==> src/rtl/phase_sequencer.sv <==
// Multi-phase timing controller: owns the slow-clock divider and steps through
// NUM_PHASES phases, each lasting a programmable number of divider ticks.
module phase_sequencer #(
  parameter int NUM_PHASES  = 4,
  parameter int DUR_W       = 8,
  parameter int DEFAULT_DUR = 1
) (
  input  logic             clk_in,
  input  logic             reset,
  input  logic             start,
  input  logic             abort,
  input  logic             pause,
  input  logic             repeat_mode,
  input  logic             dur_load,
  input  logic [1:0]       dur_idx,
  input  logic [DUR_W-1:0] dur_value,
  input  logic             slow_clk,
  output logic             div_enable,
  output logic             div_reset_n,
  output logic [1:0]       phase,
  output logic             phase_valid,
  output logic             phase_change,
  output logic             busy,
  output logic             done,
  output logic             err
);

  typedef enum logic [1:0] {IDLE, RUN, PAUSE} state_t;

  localparam logic [1:0] LAST_PHASE = 2'(NUM_PHASES - 1);
  localparam logic [2:0] NUM_PH3    = 3'(NUM_PHASES);

  state_t           state, state_nxt;
  logic [1:0]       phase_nxt;
  logic [DUR_W-1:0] cnt, cnt_nxt;
  logic [DUR_W-1:0] dur_tab [4];
  logic             slow_q, tick, any_zero;
  logic             enter_phase, finish, reject;
  logic             div_enable_nxt, div_reset_n_nxt, phase_valid_nxt, busy_nxt;

  assign tick = slow_clk & ~slow_q;

  always_comb begin
    any_zero = 1'b0;
    for (int i = 0; i < NUM_PHASES; i++)
      if (dur_tab[i] == '0) any_zero = 1'b1;
  end

  // State register, datapath registers, registered outputs and duration table
  always_ff @(posedge clk_in) begin
    if (reset) begin
      state        <= IDLE;
      phase        <= '0;
      cnt          <= '0;
      slow_q       <= 1'b0;
      div_enable   <= 1'b0;
      div_reset_n  <= 1'b0;
      phase_valid  <= 1'b0;
      phase_change <= 1'b0;
      busy         <= 1'b0;
      done         <= 1'b0;
      err          <= 1'b0;
      for (int i = 0; i < 4; i++) dur_tab[i] <= DUR_W'(DEFAULT_DUR);
    end else begin
      state        <= state_nxt;
      phase        <= phase_nxt;
      cnt          <= cnt_nxt;
      slow_q       <= slow_clk;
      div_enable   <= div_enable_nxt;
      div_reset_n  <= div_reset_n_nxt;
      phase_valid  <= phase_valid_nxt;
      phase_change <= enter_phase;
      busy         <= busy_nxt;
      done         <= finish;
      err          <= reject;
      // The table only changes in IDLE, so a running pass sees it frozen.
      if (dur_load && state == IDLE && ({1'b0, dur_idx} < NUM_PH3))
        dur_tab[dur_idx] <= dur_value;
    end
  end

  // Next-state and phase/count sequencing
  always_comb begin
    state_nxt   = state;
    phase_nxt   = phase;
    cnt_nxt     = cnt;
    enter_phase = 1'b0;
    finish      = 1'b0;
    reject      = 1'b0;
    case (state)
      IDLE: begin
        phase_nxt = '0;
        cnt_nxt   = '0;
        if (!abort && start) begin
          if (any_zero) begin
            reject = 1'b1;
          end else begin
            state_nxt   = RUN;
            cnt_nxt     = dur_tab[0];
            enter_phase = 1'b1;
          end
        end
      end
      RUN: begin
        if (abort) begin
          state_nxt = IDLE;
          phase_nxt = '0;
          cnt_nxt   = '0;
        end else if (pause) begin
          state_nxt = PAUSE;
        end else if (tick) begin
          if (cnt > DUR_W'(1)) begin
            cnt_nxt = cnt - DUR_W'(1);
          end else if (phase != LAST_PHASE) begin
            phase_nxt   = phase + 2'd1;
            cnt_nxt     = dur_tab[phase + 2'd1];
            enter_phase = 1'b1;
          end else if (repeat_mode) begin
            phase_nxt   = '0;
            cnt_nxt     = dur_tab[0];
            enter_phase = 1'b1;
          end else begin
            state_nxt = IDLE;
            phase_nxt = '0;
            cnt_nxt   = '0;
            finish    = 1'b1;
          end
        end
      end
      PAUSE: begin
        if (abort) begin
          state_nxt = IDLE;
          phase_nxt = '0;
          cnt_nxt   = '0;
        end else if (!pause) begin
          state_nxt = RUN;
        end
      end
      default: begin
        state_nxt = IDLE;
        phase_nxt = '0;
        cnt_nxt   = '0;
      end
    endcase
  end

  // Level outputs follow the state being entered; the divider runs only in RUN
  always_comb begin
    div_enable_nxt  = (state_nxt == RUN);
    div_reset_n_nxt = (state_nxt != IDLE);
    phase_valid_nxt = (state_nxt != IDLE);
    busy_nxt        = (state_nxt != IDLE);
  end

endmodule

==> config.mk <==
export PLATFORM = ihp-sg13g2
export DESIGN_NAME = phase_sequencer
export DESIGN_NICKNAME = d
export VERILOG_FILES = /design/src/rtl/phase_sequencer.sv
export SDC_FILE = /design/constraint.sdc
export NUM_CORES = 1
export LEC_CHECK = 0
export BUFFER_PORTS_ARGS = -buffer_cell sg13g2_buf_2
export CORE_UTILIZATION = 45
export DETAILED_ROUTE_END_ITERATION = 8
export GPL_TIMING_DRIVEN = 0
export PLACE_DENSITY = 0.72
export RECOVER_POWER = 50
export SKIP_CTS_REPAIR_TIMING = 1
export SLEW_MARGIN = 5
export SYNTH_ARGS = -nofsm -noshare
export SYNTH_HDL_FRONTEND = slang
export SYNTH_SLANG_ARGS = --single-unit
==> constraint.sdc <==
create_clock -name clk_in -period 1.3 [get_ports clk_in]
set_input_delay 0.26 -clock clk_in [delete_from_list [all_inputs] [get_ports clk_in]]
set_output_delay 0.26 -clock clk_in [all_outputs]
set_load 0.1 [all_outputs]
# After elaboration in Yosys (flattened, before gate mapping)
# Memories as Yosys holds them, arrays and structs flattened.
# Index checks and enable logic that the tools add are counted.
# W data, S select, Z words.
# classes
reduce_logical	14
div	0
order_cmp	1
muxes	51
bitwise	6
addsub	2
n_mul	0
shifts	0
eq_ne	8
# ops
operator	count
$mux W8	10
$mux W2	17
$logic_not A8 Y1	4
$pmux W8 S3	1
$mux W1	20
$ne A3 B3 Y1 const B	3
$gt A8 B1 Y1 const B	1
$reduce_or A8 Y1	1
$sub A8 B1 Y8 const B	1
$reduce_or A7 Y1	1
$pmux W2 S3	1
$not A1 Y1	5
$eq A2 B1 Y1 const B	2
$ne A2 B2 Y1 const B	2
$pmux W2 S2	1
$reduce_and A4 Y1	1
$reduce_and A3 Y1	1
$reduce_or A3 Y1	1
$add A2 B1 Y2 const B	1
$eq A2 B2 Y1 const B	1
$logic_and A1 B1 Y1	2
$logic_not A2 Y1	1
$pmux W1 S2	1
$reduce_bool A2 Y1	1
other kinds (2)	2
# word_totals
latchBits	0
n_memories	1
ram_bits	32
wordCells	92
input_bits	18
register_bits	18
mem_bits_ro	0
# mem_list
name	words	word_bits	read_ports	rd_clocked_by_memory_dff	write_ports	line	text
dur_tab	4	8	5	0	4	36	logic [DUR_W-1:0] dur_tab [4];

# Depth between registers and ports, before layout
# Gate-level depths: netlist of run 1.
# logic_depth
depth_word	9
depth_mapped	8
ltp_nobuf	5

# Least setup slack after synthesis of run 1
# No wires, ideal clock.
# synth_timing
kind	reg-to-reg
from	register phase[0]
to	register cnt[4]
setup_ns	0.132
stages_incl_launch_ff	6
n_path_buf	2
arrival_ns	1.255
slack_ns	-0.087
synth_period_minus_slack_ns	1.387
path_cell_list	dfrbpq_1 -> buf_2 -> buf_4 -> mux4_1 -> a221oi_1 -> a221oi_1
# synth_between
elab_chain_len	8
# synth_lines
item	line	text
from (decl)	20	output logic [1:0] phase,
from (signal assigned)	66	phase <= phase_nxt;
$add A2 B1 Y2	116	cnt_nxt = dur_tab[phase + 2'd1];
$mem_v2 Z4 W8	--	
$mux W8 (*)	114	end else if (phase != LAST_PHASE) begin
$mux W8 (*)	112	if (cnt > DUR_W'(1)) begin
$mux W8 (*)	111	end else if (tick) begin
$mux W8 (*)	109	end else if (pause) begin
$mux W8 (*)	105	if (abort) begin
$pmux W8 S3 (*)	90	case (state)
to (signal assigned)	67	cnt <= cnt_nxt;
to (decl)	35	logic [DUR_W-1:0] cnt, cnt_nxt;
# Mark *: on every way between the ends. The rest lies on a longest branch, timed or not. The select of a mux whose other input is x is not followed.
# A chain may end at the register's enable or synchronous reset.

# Worst setup path in the final report of run 1
# Ends and elaborated chain as after synthesis.

==> results of run 1 <==
==> layout make-up <==
| cell class | instances | area (um^2) | share of cell area (%) |
|---|---|---|---|
| buffer | 17 | 197.8 | 3.288 |
| clock buffer | 9 | 130.6 | 2.172 |
| clock inverter | 7 | 38.10 | 0.6335 |
| inverter | 14 | 76.20 | 1.267 |
| multi-input combinational | 207 | 2357 | 39.19 |
| sequential | 49 | 2404 | 39.97 |
| tie | 49 | 355.6 | 5.913 |
| timing repair buffer | 53 | 455.4 | 7.572 |
==> cells in the final DEF (no fill, tap or decap), types with 3 or more instances in the layout <==
| master | instances |
|---|---|
| a21o_1 | 4 |
| a21oi_1 | 15 |
| a221oi_1 | 9 |
| a22oi_1 | 6 |
| and2_1 | 11 |
| buf_1 | 34 |
| buf_2 | 23 |
| buf_4 | 21 |
| dfrbpq_1 | 47 |
| inv_1 | 21 |
| mux2_1 | 14 |
| mux4_1 | 8 |
| nand2_1 | 33 |
| nand2b_1 | 3 |
| nand3_1 | 5 |
| nor2_1 | 11 |
| nor2b_1 | 18 |
| nor3_1 | 7 |
| nor3_2 | 3 |
| nor4_1 | 10 |
| o21ai_1 | 27 |
| or2_2 | 5 |
| tiehi | 49 |
==> stage by stage <==
step | hold slack (ns) | instances | setup slack [ns]
floorplan | 0.2712 | 336 | 0.01828
global placement | 0.2988 | 361 | -0.01972
detailed placement | 0.3037 | 376 | -0.1900
CTS | 0.1617 | 392 | -0.1473
global route | 0.1452 | 405 | 0.006843
finish | 0.1724 | 405 | 0.07935
==> cells by family (layout without fill, tap and decap cells) <==
family	after synthesis	count (layout)	synth area share, %
simple gates	122	122	22.48
other cells	1	49	0.1443
xor+xnor	1	1	0.2886
mux	22	22	11.11
compound gates	62	62	12.77
buf+inv	31	100	5.484
flops	49	49	47.73
==> final timing paths <==
path,startpoint,end,slack [ns],cells past startpoint
max,phase[0]$_SDFFE_PP0P_,cnt[4]$_SDFFE_PP0P_,0.08,6
min,slow_clk,slow_q$_SDFF_PP0_,0.17,2
max reg2reg,phase[0]$_SDFFE_PP0P_,cnt[4]$_SDFFE_PP0P_,0.08,6
min reg2reg,dur_tab[3][4]$_DFFE_PP_,dur_tab[3][4]$_DFFE_PP_,0.31,2
==> metal layers <==
layer	track usage, %	part of all wire, %	vias up
Metal5	0	0	-
Metal4	0.09436	2.5	0
Metal3	10.56	41	57
Metal2	19.11	56	1078
Metal1	-	-	1257
==> flip-flops by register name (all words and copies together), names as in the netlist <==
| signal | cells |
|---|---|
| busy | 1 |
| cnt | 8 |
| done | 1 |
| dur_tab | 32 |
| err | 1 |
| phase | 2 |
| phase_change | 1 |
| slow_q | 1 |
| state | 2 |
==> power by group through the flow <==
stage	combinational (mW)	sequential (mW)	clock, mW
finish	0.349	2.13	0.622
global placement	0.309	2.16	0
CTS	0.328	2.13	0.643
global route	0.384	2.14	0.703
detailed placement	0.326	2.16	0
floorplan	0.212	2.17	0
==> key figures, run 1 <==
Detailed routing
  • Metal4 WL: approximately 250 um
  • Drt first pass iters: 4
  • DR DRC count: 0
  • Routed wire length: ~10000 um
  • DR vias/cell: between 5 and 6
  • Drt first-iter violations: 177
  • Antenna viol nets, final: 0
  • DR vias: roughly 2,400
  • Routed length on Metal2: 5591 um
  • WL Metal3: 4142 um
  • Routed WL per cell: between 20 and 25 um

Power
  • Pwr/cell area: approximately 520 nW/um^2
  • Leak pwr: roughly 320 nW
  • Net switching fraction of the power: between 10% and 20%
  • Psw: 0.5976 mW
  • VDD IR max: approximately 4 mV
  • Clk pwr share: 20.0%
  • Total power: 3.104 mW
  • Logic pwr share: between 10% and 20%
  • Flop pwr share: 68.7%
  • P_int: around 2.5 mW

Clock tree
  • Largest buffer count on any clock path: 2
  • H-Tree Depth: 3
  • TritonCTS clock tree: done
  • Clock transition at the registers of the reported paths: 0.05 ns
  • Root buffer cell: buf_4
  • Num CTS Buffers: 9
  • TritonCTS Sinks: 49
  • Clock insertion delay at the later pin of the skew report: approximately 0.24 ns

Yosys
  • Synthesis warning total: 1
  • Synth area leaders: dfrbpq_1 (48%), mux4_1 (6.1%), mux2_1 (5.1%)
  • Yosys top cell by area: dfrbpq_1
  • Most frequent cells after synthesis: dfrbpq_1 (49), nand2_1 (32), o21ai_1 (27)
  • Seq/Total Area, Yosys: 47.73%
  • Synth Flop Type: dfrbpq_1
  • Syn Inst Count: 288
  • Seq cells post-synth: between 40 and 50
  • Syn_area_per_cell: roughly 17 um^2
  • Post-synthesis cell area: 5030 um^2
  • Count of cell types in the netlist: 37
  • Yosys top cell area share: 47.73%
  • Most frequent cell after synthesis: dfrbpq_1

GRT
  • GRT Util Overall: 7.180%
  • Initial antenna violation count: 0
  • First-pass GRT wire length: 15,630 um
  • Vias in the first global route: 2,476
  • Largest net degree at the start of global routing: 9
  • Grt ovf: 0

Floorplan
  • Total die area: 19,800 um^2
  • Floorplan row count: 27
  • Ports: 27
  • Well Taps: 0
  • Initial Utilization: roughly 47%
  • Width of the chip: around 140 um
  • Core Footprint: 10,730 um^2
  • Die height: around 140 um

Finish
  • Fraction of layout instances using a drive strength above 1: 15.31%
  • P&R area growth vs syn: 19.59%
  • Final design utilization: 56.06%
  • Design area: 6015 um^2
  • Filler cells: 587
  • Final nets: around 420
  • # diodes: 0

Job
  • Maxcap violations: 0

Timing
  • Max-fanout violation count: 0
  • Final period utilization: 93.90%
  • Final Hold Viols: 0
  • RSZ-0062 raised after global routing: false
  • Relative slew slack: 83.05%
  • Worst-margin pin slew: 0.4249 ns
  • Worst Skew: 0.005255 ns
  • Final setup fails: 0
  • Max Slew Vio Count: 0
  • Setup_tns: 0 ns
  • Fmax: between 800 and 900 MHz
  • Tmin final: 1.221 ns

Worst setup path
  • Largest stage delay on the critical path: 0.25 ns
  • WP data arrival: 1.34 ns
  • Cells along the critical path: buf_2 -> buf_4 -> buf_4 -> mux4_1 -> a221oi_1 -> a221oi_1
  • CP Class: register to register
  • CP max-delay cell: mux4_1
  • WP buf/inv: 3
  • CP Max Fanout: 8
  • Critical path endpoint category: register
  • Critical Path RT: 1.42 ns
  • Critical Path Start Type: register
  • CP top delay family: buffers and inverters

Placed design
  • IO Port Bufs: 25
  • Gpl congestion: 0.4775
  • Post-DP Area: approximately 5700 um^2
  • Post-DP HPWL: 7814 um

Status
  • Run status: finished clean

Hold path
  • HP Class: primary input to register
Power figures use the tool's default switching activity.
==> run 2, diff against run 1 <==
--- a/config.mk
+++ b/config.mk
@@ -6,10 +6,12 @@
 export NUM_CORES = 1
 export LEC_CHECK = 0
 export BUFFER_PORTS_ARGS = -buffer_cell sg13g2_buf_2
-export CORE_UTILIZATION = 45
+export CELL_PAD_IN_SITES_DETAIL_PLACEMENT = 1
+export CELL_PAD_IN_SITES_GLOBAL_PLACEMENT = 2
+export CORE_UTILIZATION = 41
 export DETAILED_ROUTE_END_ITERATION = 8
 export GPL_TIMING_DRIVEN = 0
-export PLACE_DENSITY = 0.72
+export PLACE_DENSITY_LB_ADDON = 0.05
 export RECOVER_POWER = 50
 export SKIP_CTS_REPAIR_TIMING = 1
 export SLEW_MARGIN = 5
==> run 2 against run 1 <==
Maximum frequency rose by 0.22%. Power is 0.37% higher. Wire length increased by 8.8%. Global-route usage is 0.12 points lower. Worst setup slack better by 0.0026 ns. Cell area is 0.48% higher. Largest cell class unchanged. Largest power group unchanged.
==> key figures, run 2 (synthesis results as in run 1) <==
Worst setup path
  • Critical path endpoint category: register (unchanged)
  • CP Class: register to register (unchanged)
  • Reg2reg start: cnt[7]$_SDFFE_PP0P_ (was phase[0]$_SDFFE_PP0P_)
  • CP startpoint: cnt[7]$_SDFFE_PP0P_ (was phase[0]$_SDFFE_PP0P_)
  • Cells along the critical path: nor4_2 -> buf_2 -> nand2_2 -> buf_2 -> or2_2 -> a221oi_1 -> nor3_1 (was buf_2 -> buf_4 -> buf_4 -> mux4_1 -> a221oi_1 -> a221oi_1)
  • CP max-delay cell: dfrbpq_1 (was mux4_1)
  • Reg2Reg Depth: 7 (was 6)
  • Critical Path Start Type: register (unchanged)
  • Crit Reg-Reg Endpoint: cnt[2]$_SDFFE_PP0P_ (was cnt[4]$_SDFFE_PP0P_)
  • CP top delay family: simple AND/OR/NAND/NOR gates (was buffers and inverters)
  • Critical Path RT: 1.41 ns (was 1.42 ns)
  • Worst reg2reg setup slack: 0.08 ns (about the same)
  • Largest stage delay on the critical path: 0.21 ns (was 0.25 ns)
  • WP data arrival: 1.33 ns (was 1.34 ns)
  • WP buf/inv: 2 (was 3)
  • Worst path most repeated cell: buf_2
  • CP Max Fanout: 8 (unchanged)

GRT
  • Vias in the first global route: 2,586 (was 2,476)
  • Initial antenna violation count: 0 (unchanged)
  • Grt ovf: 0 (unchanged)
  • Largest net degree at the start of global routing: 9 (unchanged)
  • GRT Util Overall: 7.058% (was 7.180%)
  • First-pass GRT wire length: 16,670 um (was 15,630 um)

Placed design
  • IO Port Bufs: 25 (unchanged)
  • Gpl congestion: 0.4657 (was 0.4775)
  • Post-DP Area: 5717 um^2 (unchanged)
  • Pre-CTS setup slack: -0.2032 ns (was -0.1900 ns)
  • Post-DP HPWL: 8470 um (was 7814 um)
  • Placed Cells incl. Taps: 376 (unchanged)

Timing
  • Tmin final: 1.218 ns (was 1.221 ns)
  • Worst Skew: 0.005240 ns (was 0.005255 ns)
  • Relative slew slack: 83.10% (was 83.05%)
  • Post-route setup slack: 0.08200 ns (was 0.07935 ns)
  • WHS: 0.1816 ns (was 0.1724 ns)
  • Max Slew Vio Count: 0 (unchanged)
  • Final period utilization: 93.69% (was 93.90%)
  • Fmax: 821.0 MHz (was 819.2 MHz)
  • Final Hold Viols: 0 (unchanged)
  • Final setup fails: 0 (unchanged)
  • Max-fanout violation count: 0 (unchanged)
  • Worst-margin pin slew: 0.4239 ns (was 0.4249 ns)

Power
  • Psw: 0.6063 mW (was 0.5976 mW)
  • VDD IR max: 17.01 mV (was 3.999 mV)
  • Clk pwr share: 20.0% (about the same)
  • Pwr/cell area: 515.5 nW/um^2 (was 516.1 nW/um^2)
  • Total power: 3.115 mW (was 3.104 mW)
  • Leak pwr: 342.0 nW (was 323.2 nW)
  • Flop pwr share: 68.6% (was 68.7%)
  • P_int: 2.509 mW (was 2.506 mW)
  • Logic pwr share: 11.4% (was 11.2%)
  • Net switching fraction of the power: 19.46% (was 19.25%)

Finish
  • P&R area growth vs syn: 20.17% (was 19.59%)
  • Max reg flops: 32 (unchanged)
  • Finished Layout Cells: 405 (unchanged)
  • Most frequent cells in the layout: tiehi (49), dfrbpq_1 (45), buf_1 (32), nand2_1 (32) (was tiehi (49), dfrbpq_1 (47), buf_1 (34))
  • Fraction of layout instances using a drive strength above 1: 17.28% (was 15.31%)
  • # diodes: 0 (unchanged)
  • Commonest non-fill, non-tap cell in the layout: tiehi (unchanged)
  • Largest regs: dur_tab x32, cnt x8 (unchanged)
  • Biggest register: dur_tab (unchanged)
  • Design area: 6044 um^2 (was 6015 um^2)
  • Final nets: 418 (unchanged)

Floorplan
  • Initial Utilization: 43.04% (was 46.88%)
  • Ports: 27 (unchanged)
  • Well Taps: 0 (unchanged)
  • Total die area: 21,240 um^2 (was 19,800 um^2)
  • Width of the chip: 145.8 um (was 140.7 um)
  • Floorplan row count: 28 (was 27)
  • Die height: 145.8 um (was 140.7 um)
  • Core Footprint: 11,680 um^2 (was 10,730 um^2)

Detailed routing
  • DR DRC count: 0 (unchanged)
  • DR vias/cell: 5.906 (unchanged)
  • Metal4 WL: 260 um (was 250 um)
  • Drt first pass iters: 4 (unchanged)
  • Drt first-iter violations: 128 (was 177)
  • Routed length on Metal2: 5920 um (was 5591 um)
  • WL Metal3: 4685 um (was 4142 um)
  • Antenna viol nets, final: 0 (unchanged)
  • DR vias: 2,392 (unchanged)
  • Routed wire length: 10,870 um (was 9985 um)
  • Routed WL per cell: 26.83 um (was 24.65 um)

Hold path
  • Hold Startpoint: slow_clk (unchanged)
  • Hold endpoint: slow_q$_SDFF_PP0_ (unchanged)
  • Worst Hold Path Cells: 2 (unchanged)
  • HP Class: primary input to register (unchanged)

Clock tree
  • Root buffer cell: buf_4 (unchanged)
  • TritonCTS Sinks: 49 (unchanged)
  • Clock transition at the registers of the reported paths: 0.05 ns (about the same)
  • TritonCTS clock tree: done (unchanged)
  • Num CTS Buffers: 9 (unchanged)
  • H-Tree Depth: 3 (unchanged)
  • Largest buffer count on any clock path: 2 (unchanged)
  • Clock insertion delay at the later pin of the skew report: 0.23 ns (was 0.24 ns)

Job
  • Maxcap violations: 0 (unchanged)

Status
  • Run status: finished clean (unchanged)
==> run 2: cell count changes in the layout (fill, tap and decap cells not counted), moves of 2 or more <==
cell,previous run,this run
dfrbpq_1,47,45
buf_4,21,19
nor4_1,10,7
dfrbpq_2,2,4
nor4_2,1,4
buf_2,23,27
buf_1,34,32
==> run 2: layout make-up <==
cell class	instances	area, um^2
plain buffers	16	188.7
clock buffers	9	130.6
clock inverters	7	38.10
fillers	810	5641
inverters	14	76.20
multi-input cells	207	2390
flip-flops and latches	49	2408
tie cells	49	355.6
repair buffers	54	457.2
==> run 2: how the worst max path moves through the flow <==
stage | cells after the start | endpoint | slack (ns)
final | 7 | cnt[2]$_SDFFE_PP0P_ | 0.08
after global routing | 7 | cnt[2]$_SDFFE_PP0P_ | -0.03
after CTS | 7 | busy$_SDFF_PP0_ | -0.14
after detailed placement | 8 | dur_tab[2][1]$_SDFFCE_PN0P_ | -0.20
after global placement | 6 | cnt[4]$_SDFFE_PP0P_ | -0.05
after floorplan | 5 | busy$_SDFF_PP0_ | 0.02
==> run 2: metal layers <==
| layer | GRT usage (%) | up-vias | share of wire (%) |
|---|---|---|---|
| Metal4 | 0 | 0 | 2.4 |
| Metal5 | 0 | - | 0 |
| Metal3 | 10.69 | 30 | 43 |
| Metal1 | - | 1253 | - |
| Metal2 | 18.48 | 1109 | 54 |
==> run 2: worst register-to-register path, stage by stage (launching register included) <==
cell and delay [ns]:
dfrbpq_1 0.21, nor4_2 0.15, buf_2 0.13, nand2_2 0.08, buf_2 0.15, or2_2 0.16, a221oi_1 0.15, nor3_1 0.07
==> run 2: power by group through the flow <==
| stage | clock network [mW] | logic [mW] | registers (mW) |
|---|---|---|---|
| floorplan | 0 | 0.212 | 2.17 |
| detailed placement | 0 | 0.335 | 2.16 |
| finish | 0.625 | 0.355 | 2.14 |
| global route | 0.718 | 0.391 | 2.14 |
| CTS | 0.653 | 0.336 | 2.13 |
| global placement | 0 | 0.317 | 2.16 |
==> run 2: through the flow <==
step	TNS [ns]	utilization, %
3_3_place_gp	-0.1494	48.00
6_report	0	51.72
4_1_cts	-1.472	50.37
2_1_floorplan	0	-
5_1_grt	-0.05456	51.72
3_5_place_dp	-3.908	48.93
==> run 3, diff against run 2 <==
--- a/config.mk
+++ b/config.mk
@@ -8,6 +8,7 @@
 export BUFFER_PORTS_ARGS = -buffer_cell sg13g2_buf_2
 export CELL_PAD_IN_SITES_DETAIL_PLACEMENT = 1
 export CELL_PAD_IN_SITES_GLOBAL_PLACEMENT = 2
+export CORE_ASPECT_RATIO = 0.8
 export CORE_UTILIZATION = 41
 export DETAILED_ROUTE_END_ITERATION = 8
 export GPL_TIMING_DRIVEN = 0
==> run 3 against run 2 <==
Sequential power hardly changed. Maximum frequency is 0.64% lower. Core utilization is 0.20 points higher. Via count hardly changed. Critical endpoint is now cnt[4]$_SDFFE_PP0P_.
==> key figures, run 3 (synthesis results as in run 1) <==
Worst setup path
  • WP data arrival: 1.34 ns (was 1.33 ns)
  • Critical path endpoint category: register (unchanged)
  • Cell depth of the worst setup path: 6 (was 7)
  • Critical Path Start Type: register (unchanged)
  • Reg2reg start: phase[0]$_SDFFE_PP0P_ (was cnt[7]$_SDFFE_PP0P_)
  • CP top delay family: buffers and inverters (was simple AND/OR/NAND/NOR gates)
  • Reg2Reg Depth: 6 (was 7)
  • WP buf/inv: 3 (was 2)
  • CP Max Fanout: 8 (unchanged)
  • Worst reg2reg setup slack: 0.07 ns (was 0.08 ns)
  • Cells along the critical path: buf_2 -> buf_4 -> buf_4 -> mux4_1 -> a221oi_1 -> a221oi_1 (was nor4_2 -> buf_2 -> nand2_2 -> buf_2 -> or2_2 -> a221oi_1 -> nor3_1)
  • Largest stage delay on the critical path: 0.25 ns (was 0.21 ns)
  • Crit Reg-Reg Endpoint: cnt[4]$_SDFFE_PP0P_ (was cnt[2]$_SDFFE_PP0P_)
  • CP Class: register to register (unchanged)
  • CP max-delay cell: mux4_1 (was dfrbpq_1)
  • Critical Path RT: 1.41 ns (about the same)

Detailed routing
  • DR DRC count: 0 (unchanged)
  • DR vias: 2,391 (was 2,392)
  • Drt first-iter violations: 122 (was 128)
  • DR vias/cell: 5.875 (was 5.906)
  • Antenna viol nets, final: 0 (unchanged)
  • Routed wire length: 11,110 um (was 10,870 um)
  • Drt first pass iters: 4 (unchanged)
  • Routed WL per cell: 27.29 um (was 26.83 um)

GRT
  • Vias in the first global route: 2,601 (was 2,586)
  • Initial antenna violation count: 0 (unchanged)
  • Metal3 Usage GRT: 11.16% (was 10.69%)
  • Grt ovf: 0 (unchanged)
  • Metal2 usage: 18.71% (was 18.48%)
  • Most used routing layer: Metal2 (unchanged)
  • Metal4 GRT Util: 0% (unchanged)
  • First-pass GRT wire length: 17,190 um (was 16,670 um)
  • GRT Util Overall: 7.206% (was 7.058%)
  • Largest net degree at the start of global routing: 9 (unchanged)

Power
  • Leak pwr: 334.2 nW (was 342.0 nW)
  • Pwr/cell area: 515.4 nW/um^2 (was 515.5 nW/um^2)
  • VDD IR max: 4.940 mV (was 17.01 mV)

Clock tree
  • Clock insertion delay at the later pin of the skew report: 0.24 ns (was 0.23 ns)
  • H-Tree Depth: 3 (unchanged)
  • TritonCTS clock tree: done (unchanged)
  • Root buffer cell: buf_4 (unchanged)
  • Largest buffer count on any clock path: 2 (unchanged)
  • Num CTS Buffers: 9 (unchanged)
  • Clock transition at the registers of the reported paths: 0.05 ns (about the same)
  • TritonCTS Sinks: 49 (unchanged)

Timing
  • Fmax: 815.7 MHz (was 821.0 MHz)
  • Worst Skew: 0.002990 ns (was 0.005240 ns)
  • Final period utilization: 94.30% (was 93.69%)
  • Max Slew Vio Count: 0 (unchanged)
  • Max-fanout violation count: 0 (unchanged)
  • Tmin final: 1.226 ns (was 1.218 ns)
  • Worst-margin pin slew: 0.4229 ns (was 0.4239 ns)
  • WHS: 0.1798 ns (was 0.1816 ns)
  • Final Hold Viols: 0 (unchanged)
  • Relative slew slack: 83.14% (was 83.10%)
  • Final setup fails: 0 (unchanged)

Finish
  • Most frequent cells in the layout: tiehi (49), dfrbpq_1 (47), buf_1 (35) (was tiehi (49), dfrbpq_1 (45), buf_1 (32), nand2_1 (32))
  • # diodes: 0 (unchanged)
  • Biggest register: dur_tab (unchanged)
  • Design area: 6053 um^2 (was 6044 um^2)
  • Filler cells: 822 (was 810)
  • Fraction of layout instances using a drive strength above 1: 16.46% (was 17.28%)
  • Largest regs: dur_tab x32, cnt x8 (unchanged)
  • Final nets: 420 (was 418)
  • Max reg flops: 32 (unchanged)
  • Commonest non-fill, non-tap cell in the layout: tiehi (unchanged)
  • P&R area growth vs syn: 20.35% (was 20.17%)

Placed design
  • Post-DP HPWL: 8591 um (was 8470 um)
  • Gpl congestion: 0.4615 (was 0.4657)
  • IO Port Bufs: 25 (unchanged)
  • Post-DP Area: 5717 um^2 (unchanged)

Floorplan
  • Well Taps: 0 (unchanged)
  • Floorplan row count: 25 (was 28)
  • Ports: 27 (unchanged)
  • Width of the chip: 158.8 um (was 145.8 um)
  • Initial Utilization: 43.14% (was 43.04%)
  • Core Footprint: 11,660 um^2 (was 11,680 um^2)
  • Total die area: 21,290 um^2 (was 21,240 um^2)
  • Die height: 134.1 um (was 145.8 um)

Hold path
  • Hold Startpoint: slow_clk (unchanged)
  • Hold endpoint: slow_q$_SDFF_PP0_ (unchanged)
  • HP Class: primary input to register (unchanged)
  • Worst Hold Path Cells: 2 (unchanged)

Status
  • Run status: finished clean (unchanged)

Job
  • Maxcap violations: 0 (unchanged)
run 3: layer usage:
layer,wire length [um],vias up
Metal3,4830,32
Metal2,6091,1100
Metal5,0,-
Metal1,-,1259
Metal4,187,0
run 3: cell type report:
cell class | instances | area (um^2) | share of cell area [%]
plain buffers | 17 | 197.8 | 3.267
clock buffers | 9 | 130.6 | 2.158
clock inverters | 7 | 38.10 | 0.6295
inverters | 14 | 76.20 | 1.259
multi-input cells | 207 | 2390 | 39.48
flip-flops and latches | 49 | 2404 | 39.72
tie cells | 49 | 355.6 | 5.875
repair buffers | 55 | 460.9 | 7.614
run 3: stage by stage:
| step | util [%] | setup TNS [ns] | power [mW] | setup WS [ns] | std cells |
|---|---|---|---|---|---|
| 2_1_floorplan | - | 0 | 2.383 | 0.01828 | 336 |
| 3_3_place_gp | 48.11 | -0.1210 | 2.482 | -0.04696 | 361 |
| 3_5_place_dp | 49.04 | -3.457 | 2.497 | -0.1760 | 376 |
| 4_1_cts | 50.49 | -1.394 | 3.123 | -0.1529 | 392 |
| 5_1_grt | 51.92 | -0.05551 | 3.244 | -0.02516 | 407 |
| 6_report | 51.92 | 0 | 3.119 | 0.07412 | 407 |
run 3: how the worst max path moves through the flow:
stage	startpoint	end
after floorplan	phase[1]$_SDFFE_PP0P_	busy$_SDFF_PP0_
after global placement	abort	cnt[4]$_SDFFE_PP0P_
after detailed placement	reset	dur_tab[2][6]$_SDFFCE_PN0P_
after CTS	phase[0]$_SDFFE_PP0P_	busy$_SDFF_PP0_
after global routing	cnt[5]$_SDFFE_PP0P_	phase[1]$_SDFFE_PP0P_
final	phase[0]$_SDFFE_PP0P_	cnt[4]$_SDFFE_PP0P_
run 3: where the power goes:
group / switching (mW) / internal [mW] / total [mW]
logic: 0.215 / 0.140 / 0.355
registers: 0.0401 / 2.10 / 2.14
clock network: 0.355 / 0.272 / 0.627
